[src/rtl/cp0_exception_unit.sv]
// Coprocessor-0 exception unit.
// Holds SR, Cause, EPC and PRId. Raises the pipeline-wide flush request Req
// when an enabled interrupt or an M-stage exception is seen outside the
// handler, captures the victim PC, and services mfc0 / mtc0 / eret.
module cp0_exception_unit #(
  parameter logic [31:0] PRID    = 32'h0000_0820,
  parameter int          HWINT_W = 6
) (
  input  logic               clk,
  input  logic               reset,
  input  logic [4:0]         A1,
  input  logic [4:0]         A2,
  input  logic [31:0]        DIn,
  input  logic               EN,
  input  logic [31:0]        M_PC,
  input  logic               BDIn,
  input  logic [4:0]         ExcCodeIn,
  input  logic [HWINT_W-1:0] HWInt,
  input  logic               EXLClr,
  output logic               Req,
  output logic [31:0]        EPCOut,
  output logic [31:0]        DOut
);

  // SR fields
  logic [HWINT_W-1:0] im;
  logic               exl;
  logic               ie;
  // Cause fields
  logic               bd;
  logic [HWINT_W-1:0] ip;
  logic [4:0]         exc_code;
  // EPC
  logic [31:0]        epc;

  logic               int_req;
  logic               exc_req;
  logic [31:0]        victim_pc;
  logic [31:0]        sr_word;
  logic [31:0]        cause_word;

  // Request detection; EXL blocks nested requests, and Req is held low while
  // reset is asserted so a stale ExcCodeIn cannot flush during reset.
  always_comb begin
    int_req   = (|(HWInt & im)) & ie & ~exl;
    exc_req   = (ExcCodeIn != 5'd0) & ~exl;
    Req       = (int_req | exc_req) & reset;
    victim_pc = BDIn ? (M_PC - 32'd4) : M_PC;
  end

  // Status register: exception entry, then eret, then mtc0 write.
  always_ff @(posedge clk or negedge reset) begin
    if (!reset) begin
      im  <= '0;
      exl <= 1'b0;
      ie  <= 1'b0;
    end else if (Req) begin
      exl <= 1'b1;
    end else if (EXLClr) begin
      exl <= 1'b0;
    end else if (EN && (A2 == 5'd12)) begin
      im  <= DIn[15:10];
      exl <= DIn[1];
      ie  <= DIn[0];
    end
  end

  // Cause register: ExcCode/BD captured on entry, IP samples HWInt every cycle.
  always_ff @(posedge clk or negedge reset) begin
    if (!reset) begin
      bd       <= 1'b0;
      ip       <= '0;
      exc_code <= '0;
    end else begin
      ip <= HWInt;
      if (Req) begin
        bd       <= BDIn;
        exc_code <= int_req ? 5'd0 : ExcCodeIn;
      end
    end
  end

  // EPC: victim PC on entry (word aligned), otherwise mtc0 writes.
  always_ff @(posedge clk or negedge reset) begin
    if (!reset) begin
      epc <= '0;
    end else if (Req) begin
      epc <= {victim_pc[31:2], 2'b00};
    end else if (!EXLClr && EN && (A2 == 5'd14)) begin
      epc <= {DIn[31:2], 2'b00};
    end
  end

  // Register images and the mfc0 read mux (no write-to-read bypass).
  always_comb begin
    sr_word    = {16'd0, im, 8'd0, exl, ie};
    cause_word = {bd, 15'd0, ip, 3'd0, exc_code, 2'd0};
    EPCOut     = epc;
    case (A1)
      5'd12:   DOut = sr_word;
      5'd13:   DOut = cause_word;
      5'd14:   DOut = epc;
      5'd15:   DOut = PRID;
      default: DOut = 32'd0;
    endcase
  end

endmodule

[config.mk]
export PLATFORM = asap7
export DESIGN_NAME = cp0_exception_unit
export DESIGN_NICKNAME = d
export VERILOG_FILES = /design/src/rtl/cp0_exception_unit.sv
export SDC_FILE = /design/constraint.sdc
export NUM_CORES = 1
export LEC_CHECK = 0
export ABC_AREA = 1
export BUFFER_PORTS_ARGS = -buffer_cell BUFx4_ASAP7_75t_R
export CAP_MARGIN = 20
export CORE_MARGIN = 1.2
export CORE_UTILIZATION = 48
export CORNER = WC
export CTS_CLUSTER_DIAMETER = 25
export DETAILED_ROUTE_END_ITERATION = 8
export PLACE_DENSITY = 0.88
export SLEW_MARGIN = 20
export SYNTH_ARGS = -nofsm -noshare
export SYNTH_HDL_FRONTEND = slang
export SYNTH_SLANG_ARGS = --single-unit
[constraint.sdc]
# times in ps, capacitances in fF
create_clock -name clk -period 380 [get_ports clk]
set_input_delay 76 -clock clk [delete_from_list [all_inputs] [get_ports clk]]
set_output_delay 76 -clock clk [all_outputs]
set_load 0.5 [all_outputs]
[asap7_excerpts/config.mk]
# Excerpt of asap7/config.mk
# The design's config.mk overrides what is set with ?=.
export DONT_USE_CELLS          = *x1p*_ASAP7* *xp*_ASAP7*
export DONT_USE_CELLS          += SDF* ICG*
export PLACE_DENSITY ?= 0.60
export MIN_ROUTING_LAYER       ?= M2
export MIN_CLK_ROUTING_LAYER   ?= M4
export MAX_ROUTING_LAYER       ?= M7
[asap7_excerpts/tech.lef]
# Excerpt of asap7/lef/asap7_tech_1x_201209.lef
LAYER M2
  TYPE ROUTING ;
  DIRECTION HORIZONTAL ;
  WIDTH 0.018 ;
  PITCH 0.045 0.036 ;
END M2
LAYER M3
  TYPE ROUTING ;
  DIRECTION VERTICAL ;
  PITCH 0.036 ;
  WIDTH 0.018 ;
END M3
LAYER M4
  TYPE ROUTING ;
  DIRECTION HORIZONTAL ;
  PITCH 0.048 ;
  WIDTH 0.024 ;
END M4
LAYER M5
  TYPE ROUTING ;
  DIRECTION VERTICAL ;
  PITCH 0.048 ;
  WIDTH 0.024 ;
END M5
LAYER M6
  TYPE ROUTING ;
  DIRECTION HORIZONTAL ;
  PITCH 0.064 ;
  WIDTH 0.032 ;
END M6
LAYER M7
  TYPE ROUTING ;
  DIRECTION VERTICAL ;
  PITCH 0.064 ;
  WIDTH 0.032 ;
  TYPE ROUTING ;
  DIRECTION VERTICAL ;
END M7
# Excerpt of asap7/lef/asap7sc7p5t_28_R_1x_220121a.lef
SITE asap7sc7p5t
  CLASS CORE ;
  SIZE 0.054 BY 0.270 ;
END asap7sc7p5t
[asap7_excerpts/setRC.tcl]
# Excerpt of asap7/setRC.tcl
# kohm/um and fF/um, for estimates until the routed wires are extracted.
set_layer_rc -layer M2 -resistance 4.62311E-02 -capacitance 1.84542E-01
set_layer_rc -layer M3 -resistance 3.63251E-02 -capacitance 1.53955E-01
set_layer_rc -layer M4 -resistance 2.03083E-02 -capacitance 1.89434E-01
set_layer_rc -layer M5 -resistance 1.93005E-02 -capacitance 1.71593E-01
set_layer_rc -layer M6 -resistance 1.18619E-02 -capacitance 1.76146E-01
set_layer_rc -layer M7 -resistance 1.25311E-02 -capacitance 1.47030E-01
set_wire_rc -signal -resistance 3.23151E-02 -capacitance 1.73323E-01
set_wire_rc -clock -resistance 5.13971E-02 -capacitance 1.44549E-01
[asap7_excerpts/cells.lib]
/* An excerpt, not the whole library; the values are those that the flow read. It holds, for a
   selection of cell families, the type with the most instances after synthesis of the first run.
   Some cells of the worst setup path after synthesis of the first run are included. Delay tables
   are given for some arcs of that path, cut to the rows and columns near its slews and loads. All
   files have the units and conditions of the first. Everything else is left out. */
/* asap7/lib/NLDM/asap7sc7p5t_AO_RVT_SS_nldm_211120.lib.gz */
library (asap7sc7p5t_AO_RVT_SS_nldm_211120) {
  delay_model : table_lookup;
  capacitive_load_unit (1,ff);
  leakage_power_unit : "1pW";
  time_unit : "1ps";
  voltage_unit : "1V";
  nom_temperature : 100;
  nom_voltage : 0.63;
  operating_conditions (PVT_0P63V_100C) {
    process : 1;
    temperature : 100;
    voltage : 0.63;
  }
  lu_table_template (delay_template_7x7_x1) {
    variable_1 : input_net_transition;
    variable_2 : total_output_net_capacitance;
  }
  cell (AOI21x1_ASAP7_75t_R) {
    area : 0.11664;
    pin (Y) {
      direction : output;
      function : "(!A1 * !B) + (!A2 * !B)";
      timing () {
        related_pin : "A2";
        timing_sense : negative_unate;
        timing_type : combinational;
        cell_rise (delay_template_7x7_x1) {
          index_1 ("40, 80, 160");
          index_2 ("2.88, 5.76");
          values ( \
            "37.7186, 55.9967", \
            "46.445, 66.3129", \
            "58.2718, 82.5245" \
          );
        }
      }
    }
    pin (A1) {
      direction : input;
      capacitance : 1.02945;
    }
    pin (A2) {
      direction : input;
      capacitance : 0.885352;
    }
    pin (B) {
      direction : input;
      capacitance : 1.06635;
    }
  }
}
/* asap7/lib/NLDM/asap7sc7p5t_INVBUF_RVT_SS_nldm_220122.lib.gz */
library (asap7sc7p5t_INVBUF_RVT_SS_nldm_211120) {
  lu_table_template (delay_template_7x7_x1) {
    variable_1 : input_net_transition;
    variable_2 : total_output_net_capacitance;
  }
  cell (BUFx2_ASAP7_75t_R) {
    area : 0.0729;
    pin (Y) {
      direction : output;
      function : "A";
      timing () {
        related_pin : "A";
        timing_sense : positive_unate;
        timing_type : combinational;
        cell_fall (delay_template_7x7_x1) {
          index_1 ("40, 80");
          index_2 ("5.76, 11.52");
          values ( \
            "52.5143, 66.8659", \
            "64.2226, 78.8034" \
          );
        }
      }
    }
    pin (A) {
      direction : input;
      capacitance : 0.5065;
    }
  }
  cell (INVx1_ASAP7_75t_R) {
    area : 0.04374;
    leakage_power () {
      value : 707.158;
    }
    pin (Y) {
      direction : output;
      function : "!A";
      timing () {
        related_pin : "A";
        timing_sense : negative_unate;
        timing_type : combinational;
        cell_fall (delay_template_7x7_x1) {
          index_1 ("20, 40, 80");
          index_2 ("0.72, 1.44, 2.88, 5.76");
          values ( \
            "13.3213, 17.2632, 24.2587, 38.2193", \
            "17.9629, 23.5335, 31.9242, 45.8725", \
            "24.2246, 32.2549, 44.0278, 61.344" \
          );
        }
      }
    }
    pin (A) {
      direction : input;
      capacitance : 0.578766;
    }
  }
}
/* asap7/lib/NLDM/asap7sc7p5t_OA_RVT_SS_nldm_211120.lib.gz */
library (asap7sc7p5t_OA_RVT_SS_nldm_211120) {
  lu_table_template (delay_template_7x7_x1) {
    variable_1 : input_net_transition;
    variable_2 : total_output_net_capacitance;
  }
  cell (OAI21x1_ASAP7_75t_R) {
    area : 0.11664;
    leakage_power () {
      value : 1909.21;
    }
    pin (Y) {
      direction : output;
      function : "(!A1 * !A2) + (!B)";
      timing () {
        related_pin : "A2";
        timing_sense : negative_unate;
        timing_type : combinational;
        cell_rise (delay_template_7x7_x1) {
          index_1 ("5, 10, 20");
          index_2 ("0.72, 1.44");
          values ( \
            "15.0176, 19.6374", \
            "16.3733, 20.9956", \
            "18.913, 23.5581" \
          );
        }
        cell_fall (delay_template_7x7_x1) {
          index_1 ("20, 40, 80");
          index_2 ("2.88, 5.76");
          values ( \
            "24.5321, 37.1609", \
            "29.7873, 42.5537", \
            "38.1555, 52.697" \
          );
        }
      }
    }
    pin (A1) {
      direction : input;
      capacitance : 1.02824;
    }
    pin (A2) {
      direction : input;
      capacitance : 0.874367;
    }
    pin (B) {
      direction : input;
      capacitance : 1.16756;
    }
  }
}
/* asap7/lib/NLDM/asap7sc7p5t_SEQ_RVT_SS_nldm_220123.lib */
library (asap7sc7p5t_SEQ_RVT_SS_nldm_220123) {
  lu_table_template (delay_template_7x7) {
    variable_1 : input_net_transition;
    variable_2 : total_output_net_capacitance;
  }
  cell (DFFASRHQNx1_ASAP7_75t_R) {
    area : 0.37908;
    leakage_power () {
      value : 4004.39;
    }
    pin (QN) {
      direction : output;
      function : "IQN";
      timing () {
        related_pin : "CLK";
        timing_sense : non_unate;
        timing_type : rising_edge;
        cell_fall (delay_template_7x7) {
          index_1 ("5, 10");
          index_2 ("0.72, 1.44");
          values ( \
            "80.3453, 89.6984", \
            "82.1774, 91.5516" \
          );
        }
      }
    }
    pin (CLK) {
      direction : input;
      capacitance : 0.433982;
    }
    pin (D) {
      direction : input;
      capacitance : 0.527811;
    }
    pin (RESETN) {
      direction : input;
      capacitance : 0.704025;
    }
    pin (SETN) {
      direction : input;
      capacitance : 1.02641;
    }
    ff (IQN,IQNN) {
      clear : "!SETN";
      clocked_on : "CLK";
      next_state : "!D";
      preset : "!RESETN";
    }
  }
}
/* asap7/lib/NLDM/asap7sc7p5t_SIMPLE_RVT_SS_nldm_211120.lib.gz */
library (asap7sc7p5t_SIMPLE_RVT_SS_nldm_211120) {
  lu_table_template (delay_template_7x7_x1) {
    variable_1 : input_net_transition;
    variable_2 : total_output_net_capacitance;
  }
  cell (NAND2x1_ASAP7_75t_R) {
    area : 0.08748;
    leakage_power () {
      value : 1019.9;
    }
    pin (Y) {
      direction : output;
      function : "(!A) + (!B)";
      timing () {
        related_pin : "B";
        timing_sense : negative_unate;
        timing_type : combinational;
        cell_fall (delay_template_7x7_x1) {
          index_1 ("40, 80");
          index_2 ("0.72, 1.44");
          values ( \
            "17.6222, 22.6604", \
            "22.5577, 29.4689" \
          );
        }
      }
    }
    pin (A) {
      direction : input;
      capacitance : 0.924899;
    }
    pin (B) {
      direction : input;
      capacitance : 0.924444;
    }
  }
}
### After elaboration in Yosys (flattened, before gate mapping)

Index checks and enable logic that the tools add are counted.

* input bits: 90
* output and inout port bits: 65
* bits in registers: 52
* word-level logic and storage cells: 40

* eq/ne operators: 6
* reductions and logical operators: 9
* multiplexer cells: 8
* add/subtract/negate cells: 1
* bitwise logic cells: 9

Operator list (count)
* case mux 32 bit (4 select lines): 1
* two-way mux 32 bit: 3
* subtractor 32 x 3 -> 32 bit, second input constant: 1
* == test 5 x 4 -> 1 bit, second input constant: 6
* bitwise AND 6 bit: 1
* OR reduction 6 bit: 1
* two-way mux 5 bit: 1
* nonzero test 5 bit: 1
* bitwise AND 1 bit: 4
* logical AND 1 bit: 3
* two-way mux 1 bit: 3
* NOT 1 bit: 3
* AND reduction 3 bit: 1
* nonzero test 3 bit: 1
* nonzero test 2 bit: 1
* logical NOT 1 bit: 1
* bitwise OR 1 bit: 1

### Depth between registers and ports, before layout

Gate-level depths: netlist of the first run.

* depth after elaboration: 8
* depth in mapped cells: 10
* gate-level depth less buffers: 9

### Worst setup path after synthesis of the first run

No wires, ideal clock.

* path kind: register to register
* start: register im[1]
* end: register epc[12] (netlist: EPCOut[12])
* required time: 342.6 ps
* buffers on the path: 1
* path slack: -45.2 ps
* arrival time: 387.8 ps
* library setup time: 37.4 ps
* cell stages (with the launch flop): 10
* period minus slack after synthesis: 425.2 ps
* path through: DFFASRHQNx1 > INVx1 > NAND2x1 > NAND3x1 > OAI21x1 > AOI21x1 > INVx1 > BUFx2 > OA21x2 > OAI21x1

* cells in the longest elaborated chain, start to end: 7
* elaborated cells between the ends (all ways): 8
* those cells by class: mux: 1; bitwise: 5; reduce/logical: 2

Ends and longest elaborated chain
* from (decl): RTL line 26 `logic [HWINT_W-1:0] im;`
* from (signal assigned): RTL line 62 `im <= DIn[15:10];`
* bitwise AND 6 bit (*): RTL line 45 `int_req = (|(HWInt & im)) & ie & ~exl;`
* OR reduction 6 bit (*): RTL line 45
* bitwise AND 1 bit (*) (2 in a row): RTL line 45
* bitwise OR 1 bit (*): RTL line 47 `Req = (int_req | exc_req) & reset;`
* bitwise AND 1 bit (*): RTL line 47
* two-way mux 32 bit or nonzero test 2 bit (tied branches)
* to (signal assigned): RTL line 88 `epc <= {victim_pc[31:2], 2'b00};`
* to (signal assigned): RTL line 90 `epc <= {DIn[31:2], 2'b00};`
* to (decl): RTL line 34 `logic [31:0] epc;`

Every way passes the cells marked *; elsewhere a longest branch is shown, timed or not.
A chain may end at the register's enable or synchronous reset.

### Worst setup path after layout of the first run

* start: register im[5]
* end: output Req

* cells in the longest elaborated chain, start to end: 6

Ends and longest elaborated chain
* bitwise AND 6 bit: RTL line 45
* OR reduction 6 bit: RTL line 45
* bitwise AND 1 bit (2 in a row): RTL line 45
* bitwise OR 1 bit: RTL line 47
* bitwise AND 1 bit: RTL line 47
* to (decl): RTL line 20 `output logic Req,`

No other way between the ends.

### Cells and area after synthesis of the first run, for the excerpt's cell types

Cells by type
* INVx1: count 101, area 4.418 µm²
* NAND2x1: count 65, area 5.686 µm²
* OAI21x1: count 53, area 6.182 µm²
* DFFASRHQNx1: count 50, area 18.954 µm²
* AOI21x1: count 29, area 3.383 µm²
* BUFx2: count 20, area 1.458 µm²
* other types (18): count 194, area 20.806 µm²
* all cells: count 512, area 60.886 µm²

### Slew, load and delay along the worst setup path after synthesis of the first run

No wires, ideal clock.

* path kind: register to register
* clock arrival at the launching flip-flop: 0.0 ps

Arc by arc
* DFFASRHQNx1: arc CLK -> QN, edge in and out rise -> fall, slew at the input 0.0 ps, output load 0.58 fF, cell delay 76.7 ps
* INVx1: arc A -> Y, edge in and out fall -> rise, slew at the input 33.1 ps, output load 2.62 fF, cell delay 32.5 ps
* NAND2x1: arc B -> Y, edge in and out rise -> fall, slew at the input 44.4 ps, output load 1.07 fF, cell delay 20.7 ps
* NAND3x1: arc C -> Y, edge in and out fall -> rise, slew at the input 22.9 ps, output load 0.87 fF, cell delay 27.8 ps
* OAI21x1: arc A2 -> Y, edge in and out rise -> fall, slew at the input 32.7 ps, output load 3.38 fF, cell delay 30.1 ps
* AOI21x1: arc A2 -> Y, edge in and out fall -> rise, slew at the input 41.0 ps, output load 4.11 fF, cell delay 45.7 ps
* INVx1: arc A -> Y, edge in and out rise -> fall, slew at the input 70.6 ps, output load 2.57 fF, cell delay 38.8 ps
* BUFx2: arc A -> Y, edge in and out fall -> fall, slew at the input 41.9 ps, output load 8.84 fF, cell delay 60.7 ps
* OA21x2: arc B -> Y, edge in and out fall -> fall, slew at the input 50.6 ps, output load 0.87 fF, cell delay 38.2 ps
* OAI21x1: arc A2 -> Y, edge in and out fall -> rise, slew at the input 15.3 ps, output load 0.53 fF, cell delay 16.5 ps

* arrival time: 387.8 ps
* required time: 342.6 ps
* path slack: -45.2 ps

==> results.cfg, run 1 <==
[outcome]
status = finished, violations left
violations = negative setup slack

[sta]
worst_slew_pin_slew_ps = 83.1
finalHoldViolCount = 0
rsz0062_at_grt = yes
finalMaxSlewViolations = 0
min_period_over_period = 1.15
slew_headroom = 0.740
worst_clock_skew_ps = 6.46
min_period_ps = 437
fmax_mhz = 2290
finalWorstSetupSlack_ps = -57.1
setup_viol = 50
fin_tns_setup_ps = -2212

[cts]
cts.path.max_buffers = 2
numCtsBuffers = 5
path_clk_slew_ps = 45
cts_root_buf = BUFx4
clk_latency_ps = 86
cts_sinks = 50
tritoncts = built
htreeDepth = 2

[floorplan]
die_x_um = 13.7
fp.dieH_um = 13.7
ios = 155
die_area_um2 = 187
num_rows = 41
start_util = 0.492
core_area_um2 = 124

[placed_design]
numPortBuffers = 150
routabilityCongestion = 0.535
placed_area_um2 = 85.2
hpwl_um = 1340

[grt]
gr-usage-m2 = 0.214
grtUsagem3 = 0.233
grt_pass1_wl_um = 2520
first_global_vias = 5292
grt_max_degree = 51
grt_use_total = 0.106
grt-ovfl-total = 0
grt_busiest_layer = M3
use_m4 = 0.0418

[finish]
n_antenna_cell = 0
multiInputGateArea_um2 = 37.6
layout.nets = 882
final_common_cell = BUFx4
n_fill_cell = 573
final_area_um2 = 93.2
area_growth_pct = 53.1
drive_above_1_share = 0.426
register_area_um2 = 19.0
mostFrequentLayoutCells = 135 x BUFx4, 88 x INVx1, 60 x BUFx2

[setup_path]
critPathLaunchType = flip-flop
endpoint_kind = output pin
critPathRequiredTime_ps = 304
startpoint = im[5]
path_class = reg -> out
arrival_ps = 361
r2r_start = exl
crit_fanout = 2

[synthesis]
yosysSeqAreaShare = 0.311
synthesis.area_um2 = 60.9
synth_warnings = 1
synth_cell_types = 24
postSynthAreaPerCell_um2 = 0.119
synth_cells = 512
synth_seq_cells = 50

[drt]
drc_errors = 0
vias = 5580
dr.pass1.iters = 3
drt-wirelength-per-cell_um = 2.07
drtIter0Drc = 85
drt-total-wl_um = 1810
postRouteAntennaNets = 0
avgViaCountPerCell = 6.38

[power_and_ir_drop]
p_leak_nw = 1210
cellPowerDensity_nw_per_um2 = 4750
peakVddDrop_mv = 3.46

[job]
maxCapViolCount = 0

[min_path]
hp-class = in -> async
## power by group
part	leakage (nW)	total, mW	internal, mW	switching, mW
Sequential	121	0.150	0.139	0.0103
Combinational	1070	0.221	0.113	0.107
Clock	15.7	0.0721	0.0299	0.0422
## through the flow
stage | power, mW | cells | hold WS [ps] | util | setup slack [ps]
final | 0.443 | 875 | 9.32 | 0.754 | -57.1
after global placement | 0.340 | 840 | 83.7 | 0.688 | -36.5
after floorplan | 0.263 | 562 | 47.8 | - | -25.8
after detailed placement | 0.345 | 840 | 85.5 | 0.688 | -50.7
after global routing | 0.457 | 875 | 5.54 | 0.754 | -70.9
after CTS | 0.422 | 862 | 21.8 | 0.714 | -54.9
## worst max-delay path, cell delays in order (launching register included)
cell and delay (ps):
DFFASRHQNx1 94, INVx1 27, NAND2x1 23, NAND3x1 24, OAI21x1 23, AOI21x1 28
BUFx3 35, BUFx6f 22
## kinds of logic (layout without fill, tap and decap cells)
| kind of cell | Yosys count | in the layout | synth area share |
|---|---|---|---|
| AOI/OAI and AO/OA | 124 | 124 | 0.233 |
| xor gates and xnor gates | 12 | 12 | 0.0316 |
| buffers and inverters | 124 | 355 | 0.101 |
| DFF | 50 | 50 | 0.311 |
| other | 2 | 52 | 0.00144 |
| and+or+nand+nor | 200 | 200 | 0.322 |
## registers in the layout (all words and copies together), names as in the netlist
| register | flops |
|---|---|
| bd | 1 |
| exc_code | 5 |
| ie | 1 |
| ip | 6 |
| im | 6 |
| exl | 1 |
| EPCOut | 30 |
## Yosys cell counts (all sizes together)
master / instances / area share
AND2: 31 / 0.045
AND3: 20 / 0.029
AND4: 2 / 0.0034
AO21: 17 / 0.024
AO22: 10 / 0.022
AO221: 1 / 0.0024
AOI21: 29 / 0.056
AOI22: 6 / 0.014
BUF: 23 / 0.028
DFFASRHQN: 50 / 0.31
INV: 101 / 0.073
NAND2: 65 / 0.093
NAND3: 15 / 0.040
NOR2: 46 / 0.066
NOR3: 13 / 0.034
OA21: 8 / 0.013
OAI21: 53 / 0.10
OR2: 2 / 0.0029
OR3: 5 / 0.0072
OR4: 1 / 0.0017
TIEHI: 1 / 0.00072
TIELO: 1 / 0.00072
XOR2: 12 / 0.032
## routing by layer
metal	part of all wire	wire length, um
M7	0	0
M3	0.52	939
M2	0.31	560
M6	0	0
M5	0.042	75
M4	0.13	233
## final timing paths
check / to / slack, ps / cells past startpoint
max in group asynchronous: EPCOut[20] / 255 / 4
min in group clk: ip[2] / 22 / 2
setup reg to reg: EPCOut[21] / -57 / 10
hold reg to reg: EPCOut[4] / 84 / 1
setup / recovery: Req / -57 / 7
hold / removal: ip[4] / 9 / 2
## timing repair
| action | in CTS | in global routing |
|---|---|---|
| hold buffers | 6 | 0 |
| setup endpoints to repair | 76 | 68 |
| gates cloned | 1 | 6 |
| pin swaps | 9 | 9 |
| setup buffers | 7 | 6 |
| hold endpoints to repair | 6 | 0 |
| gates resized for setup | 38 | 69 |
## area by class of cell
| class | count | share of cell area |
|---|---|---|
| inverters | 101 | 0.0500 |
| flip-flops and latches | 50 | 0.203 |
| clock buffers | 6 | 0.00766 |
| multi-input cells | 336 | 0.403 |
| repair buffers | 246 | 0.284 |
| well taps | 82 | 0.0256 |
| tie cells | 52 | 0.0244 |
| clock inverters | 2 | 0.00203 |
No activity file was read; power rests on OpenSTA's default activity.
==> run 2, diff against run 1 <==
--- a/config.mk
+++ b/config.mk
@@ -10,9 +10,11 @@
 export CAP_MARGIN = 20
 export CORE_MARGIN = 1.2
-export CORE_UTILIZATION = 48
+export CORE_UTILIZATION = 49
 export CORNER = WC
+export CTS_BUF_LIST = BUFx4_ASAP7_75t_R BUFx8_ASAP7_75t_R
 export CTS_CLUSTER_DIAMETER = 25
 export DETAILED_ROUTE_END_ITERATION = 8
-export PLACE_DENSITY = 0.88
+export MAX_ROUTING_LAYER = M5
+export PLACE_DENSITY = 0.9
 export SLEW_MARGIN = 20
 export SYNTH_ARGS = -nofsm -noshare
==> constraint.sdc (replaced) <==
# times in ps, capacitances in fF
create_clock -name clk -period 380 [get_ports clk]
set_input_delay 76 -clock clk [delete_from_list [all_inputs] [get_ports clk]]
set_output_delay 76 -clock clk [all_outputs]
set_load 10 [all_outputs]
==> run 2 against run 1 <==
Compared with the run above: the run still ends with negative setup slack unresolved; clock skew is 1.6 ps higher; die area is 1.7% lower; critical path type unchanged; cell count is 0.80% higher; register-to-register slack worse by 35 ps; sequential share of layout area is 0.073 points higher; largest cell class unchanged; highest routed layer unchanged; flip-flop and latch count stayed put; global-route usage is 4.7 points higher; clock power is 4.9% lower; combinational power is 39% higher; maximum frequency is 7.8% lower; final area is 0.36% lower.
==> results.cfg, run 2 (synthesis gave the netlist of run 1 again) <==
[setup_path]
critPathLaunchType = flip-flop
path_class = reg -> out
crit_fanout = 4
critPathRequiredTime_ps = 304
arrival_ps = 398
endpoint_kind = output pin
rr_worst_depth = 11

[cts]
cts_root_buf = BUFx4
cts.path.max_buffers = 2
clk_latency_ps = 88
path_clk_slew_ps = 44
numCtsBuffers = 5
tritoncts = built
cts_sinks = 50
htreeDepth = 2

[grt]
grt-ovfl-total = 0
first_global_vias = 5586
grt_max_degree = 51
grt_use_total = 0.153
grt_pass1_wl_um = 2740

[drt]
drc_errors = 0
dr.pass1.iters = 3
drt-total-wl_um = 1930
drt-wirelength-per-cell_um = 2.19
avgViaCountPerCell = 6.55
vias = 5774
routedLengthm2_um = 573
postRouteAntennaNets = 0
drtIter0Drc = 136
wl_m4_um = 234
wl_m3_um = 974

[sta]
finalWorstSetupSlack_ps = -93.9
finalMaxSlewViolations = 0
worst_slew_pin_slew_ps = 128
finalHoldViolCount = 0
fmax_mhz = 2110
fin_tns_setup_ps = -3500
setup_viol = 59
rsz0062_at_grt = yes
min_period_over_period = 1.25
worst_clock_skew_ps = 8.06
slew_headroom = 0.599
min_period_ps = 474

[finish]
final_common_cell = BUFx4
n_fill_cell = 465
n_antenna_cell = 0
final_area_um2 = 92.9
area_growth_pct = 52.6
drive_above_1_share = 0.434
mostFrequentLayoutCells = 118 x BUFx4, 90 x INVx1, 71 x BUFx2
layout.nets = 891
largest_reg_flops = 30

[power_and_ir_drop]
p_leak_nw = 1230
peakVddDrop_mv = 4.56
cellPowerDensity_nw_per_um2 = 5670

[outcome]
violations = negative setup slack
status = finished, violations left

[floorplan]
die_area_um2 = 184
die_x_um = 13.5
start_util = 0.509
fp.dieH_um = 13.5
num_rows = 40
ios = 155
core_area_um2 = 120

[placed_design]
routabilityCongestion = 0.674
placed_area_um2 = 85.4
hpwl_um = 1390
numPortBuffers = 150

[job]
maxCapViolCount = 0

[min_path]
hp-class = in -> async
run 2: power breakdown:
| group | internal, mW | total (mW) | switching, mW | leakage (nW) |
|---|---|---|---|---|
| logic | 0.115 | 0.308 | 0.193 | 1090 |
| registers | 0.139 | 0.150 | 0.0106 | 121 |
| clock network | 0.0274 | 0.0686 | 0.0412 | 13.7 |
run 2: critical path, cell delays in order (launching register included):
cell,delay [ps]
DFFASRHQNx1,95
INVx1,31
NAND2x1,27
NAND3x1,36
OAI21x1,26
AOI21x1,29
BUFx6f,36
BUFx12f,29
run 2: final cells by class:
type,instances,area [um^2],area share
inverters,101,4.65,0.0501
clock inverters,2,0.146,0.00157
multi-input cells,336,36.5,0.393
clock buffers,6,0.685,0.00738
well taps,80,2.33,0.0251
tie cells,52,2.27,0.0245
repair buffers,255,27.3,0.294
flip-flops and latches,50,19.0,0.204
run 2: timing repair:
item	in CTS	in global routing
cloned	3	4
pin swaps	12	6
setup buffers	11	7
setup endpoints to repair	73	75
hold endpoints to repair	6	0
gates resized for setup	90	43
hold buffers	6	0
run 2: final timing paths:
kind,start,to,slack [ps]
max in group asynchronous,reset,EPCOut[26],257
worst max-delay path,im[5],Req,-94
worst min-delay path,reset,im[0],7
worst min register to register,EPCOut[4],EPCOut[4],85
min in group clk,DIn[0],ie,20
worst max register to register,im[5],EPCOut[15],-92
run 2: stage by stage:
step           utilization  hold slack [ps]  instances  worst slack, ps  total power, mW
2_1_floorplan            -             47.8        562            -29.9            0.347
3_3_place_gp         0.714             84.7        843            -60.0            0.428
3_5_place_dp         0.714             84.4        843            -63.8            0.432
4_1_cts              0.755             20.5        870            -66.9            0.507
5_1_grt              0.777             4.59        882             -105            0.540
6_report             0.777             7.47        882            -93.9            0.527
run 2: per-layer routing:
| layer | vias to the layer above | part of all wire | track usage |
|---|---|---|---|
| M3 | 532 | 0.50 | 0.251 |
| M2 | 2981 | 0.30 | 0.234 |
| M5 | 0 | 0.077 | 0.0556 |
| M4 | 125 | 0.12 | 0.0304 |
| M7 | - | 0 | - |
| M1 | 2136 | - | - |
| M6 | 0 | 0 | - |
==> run 3, diff against run 2 <==
==> constraint.sdc (replaced) <==
# times in ps, capacitances in fF
create_clock -name clk -period 380 [get_ports clk]
set_input_delay 76 -clock clk [delete_from_list [all_inputs] [get_ports clk]]
set_output_delay 76 -clock clk [all_outputs]
set_load 5 [all_outputs]
==> run 3 against run 2 <==
Compared with the run above: the run still ends with negative setup slack unresolved; total power is 8.1% lower; critical path type unchanged; combinational power down 13%; hold slack improved by 10 ps; maximum frequency is 3.6% higher; register-to-register slack better by 17 ps; flip-flop and latch count did not move; critical path depth unchanged; non-clock buffer count is 12 higher.
==> results.cfg, run 3 (synthesis gave the netlist of run 1 again) <==
[cts]
cts_sinks = 50
cts_root_buf = BUFx4
tritoncts = built
numCtsBuffers = 5
htreeDepth = 2
clk_latency_ps = 90
path_clk_slew_ps = 50
cts.path.max_buffers = 2

[setup_path]
slowest_delay_ps = 105
slowest_stage = DFFASRHQNx1
cp_num_buf_inv = 3
endpoint_kind = output pin
path_class = reg -> out
path_cells = INVx2 -> NAND2x1 -> NAND3x1 -> OAI21x1 -> AOI21x1 -> BUFx3 -> BUFx6f
crit_fanout = 3
critPathTopFamily = flip-flops
critPathLaunchType = flip-flop
arrival_ps = 381
critPathRequiredTime_ps = 304

[drt]
dr.pass1.iters = 4
drt-total-wl_um = 2010
avgViaCountPerCell = 6.64
vias = 5934
drt-wirelength-per-cell_um = 2.25
drc_errors = 0
postRouteAntennaNets = 0
drtIter0Drc = 74

[finish]
n_antenna_cell = 0
final_area_um2 = 93.7
final_common_cell = BUFx4
layout.nets = 903
largest_reg_flops = 30
n_fill_cell = 491
fin_util = 0.784
mostFrequentLayoutCells = 126 x BUFx4, 87 x INVx1, 79 x BUFx2
drive_above_1_share = 0.439
area_growth_pct = 54.0

[floorplan]
start_util = 0.509
num_rows = 40
ios = 155
die_area_um2 = 184
fp.dieH_um = 13.5
die_x_um = 13.5
core_area_um2 = 120

[power_and_ir_drop]
seq_power_share = 0.312
power_switching_mw = 0.207
p_leak_nw = 1240
cellPowerDensity_nw_per_um2 = 5170
power_frac_comb = 0.553
peakVddDrop_mv = 5.02
p_sw_frac = 0.428
p_int_mw = 0.276
p_clk_frac = 0.136

[grt]
first_global_vias = 5558
grt_pass1_wl_um = 2790
grt-ovfl-total = 0
grt_max_degree = 51
grt_use_total = 0.157

[placed_design]
routabilityCongestion = 0.694
pre_cts_slack_ps = -53.9
hpwl_um = 1390
placed_area_um2 = 86.6
numPortBuffers = 150

[outcome]
status = finished, violations left
violations = negative setup slack

[sta]
finalMaxSlewViolations = 0
setup_viol = 53
finalHoldViolCount = 0
min_period_over_period = 1.20
finalWorstSetupSlack_ps = -77.2
fin_hold_ws_ps = 17.6
worst_clock_skew_ps = 8.68
slew_headroom = 0.267
rsz0062_at_grt = yes
worst_slew_pin_slew_ps = 235
min_period_ps = 457
fmax_mhz = 2190

[job]
maxCapViolCount = 0

[min_path]
hp-class = in -> reg
[run 3: cell type report]
cell class / instances / area [um^2] / share of cell area
Tie cell: 52 / 2.27 / 0.0243
Multi-Input combinational cell: 336 / 37.3 / 0.398
Clock buffer: 5 / 0.510 / 0.00544
Tap cell: 80 / 2.33 / 0.0249
Sequential cell: 50 / 19.0 / 0.202
Inverter: 101 / 4.64 / 0.0495
Timing Repair Buffer: 267 / 27.5 / 0.293
Clock inverter: 3 / 0.248 / 0.00264
[run 3: per-stage QoR]
stage,TNS [ps],power [mW],instances
after floorplan,-604,0.302,562
after global placement,-2389,0.385,856
after detailed placement,-2649,0.390,856
after CTS,-1758,0.462,883
after global routing,-2954,0.496,894
final,-2485,0.484,894
[run 3: path summary, 6_finish.rpt]
path	start	endpoint	slack, ps	cells after the start
worst max register to register	im[3]	EPCOut[24]	-75	11
min in group asynchronous	reset	ie	53	2
worst min register to register	EPCOut[7]	EPCOut[7]	97	1
worst max-delay path	im[3]	Req	-77	7
max in group asynchronous	reset	EPCOut[19]	264	2
worst min-delay path	DIn[0]	ie	18	3
[run 3: power groups by stage]
stage | Sequential (mW) | Combinational [mW] | Clock (mW)
5_1_grt | 0.152 | 0.276 | 0.0685
4_1_cts | 0.149 | 0.249 | 0.0632
2_1_floorplan | 0.151 | 0.151 | 0
3_3_place_gp | 0.152 | 0.233 | 0
6_report | 0.151 | 0.268 | 0.0657
3_5_place_dp | 0.153 | 0.237 | 0
[run 3: repair_timing]
action,4_1_cts,5_1_grt
resized for setup,63,64
endpoints found under the setup margin,74,77
setup buffers,10,14
gates cloned,3,1
pin swaps,8,6
hold endpoints to repair,6,0
hold buffers,6,0
[run 3: worst min-delay path, delay by kind of cell]
family          cells  cell delay (ps)
buf+inv             2               48
compound gates      1               15
[run 3: routing by layer]
metal / share of wire / GRT usage / vias up / wire [um]
M3: 0.52 / 0.259 / 539 / 1040
M6: 0 / - / 0 / 0
M7: 0 / - / - / 0
M2: 0.29 / 0.252 / 3122 / 590
M1: - / - / 2159 / -
M4: 0.12 / 0.0227 / 114 / 245
M5: 0.067 / 0.0497 / 0 / 134
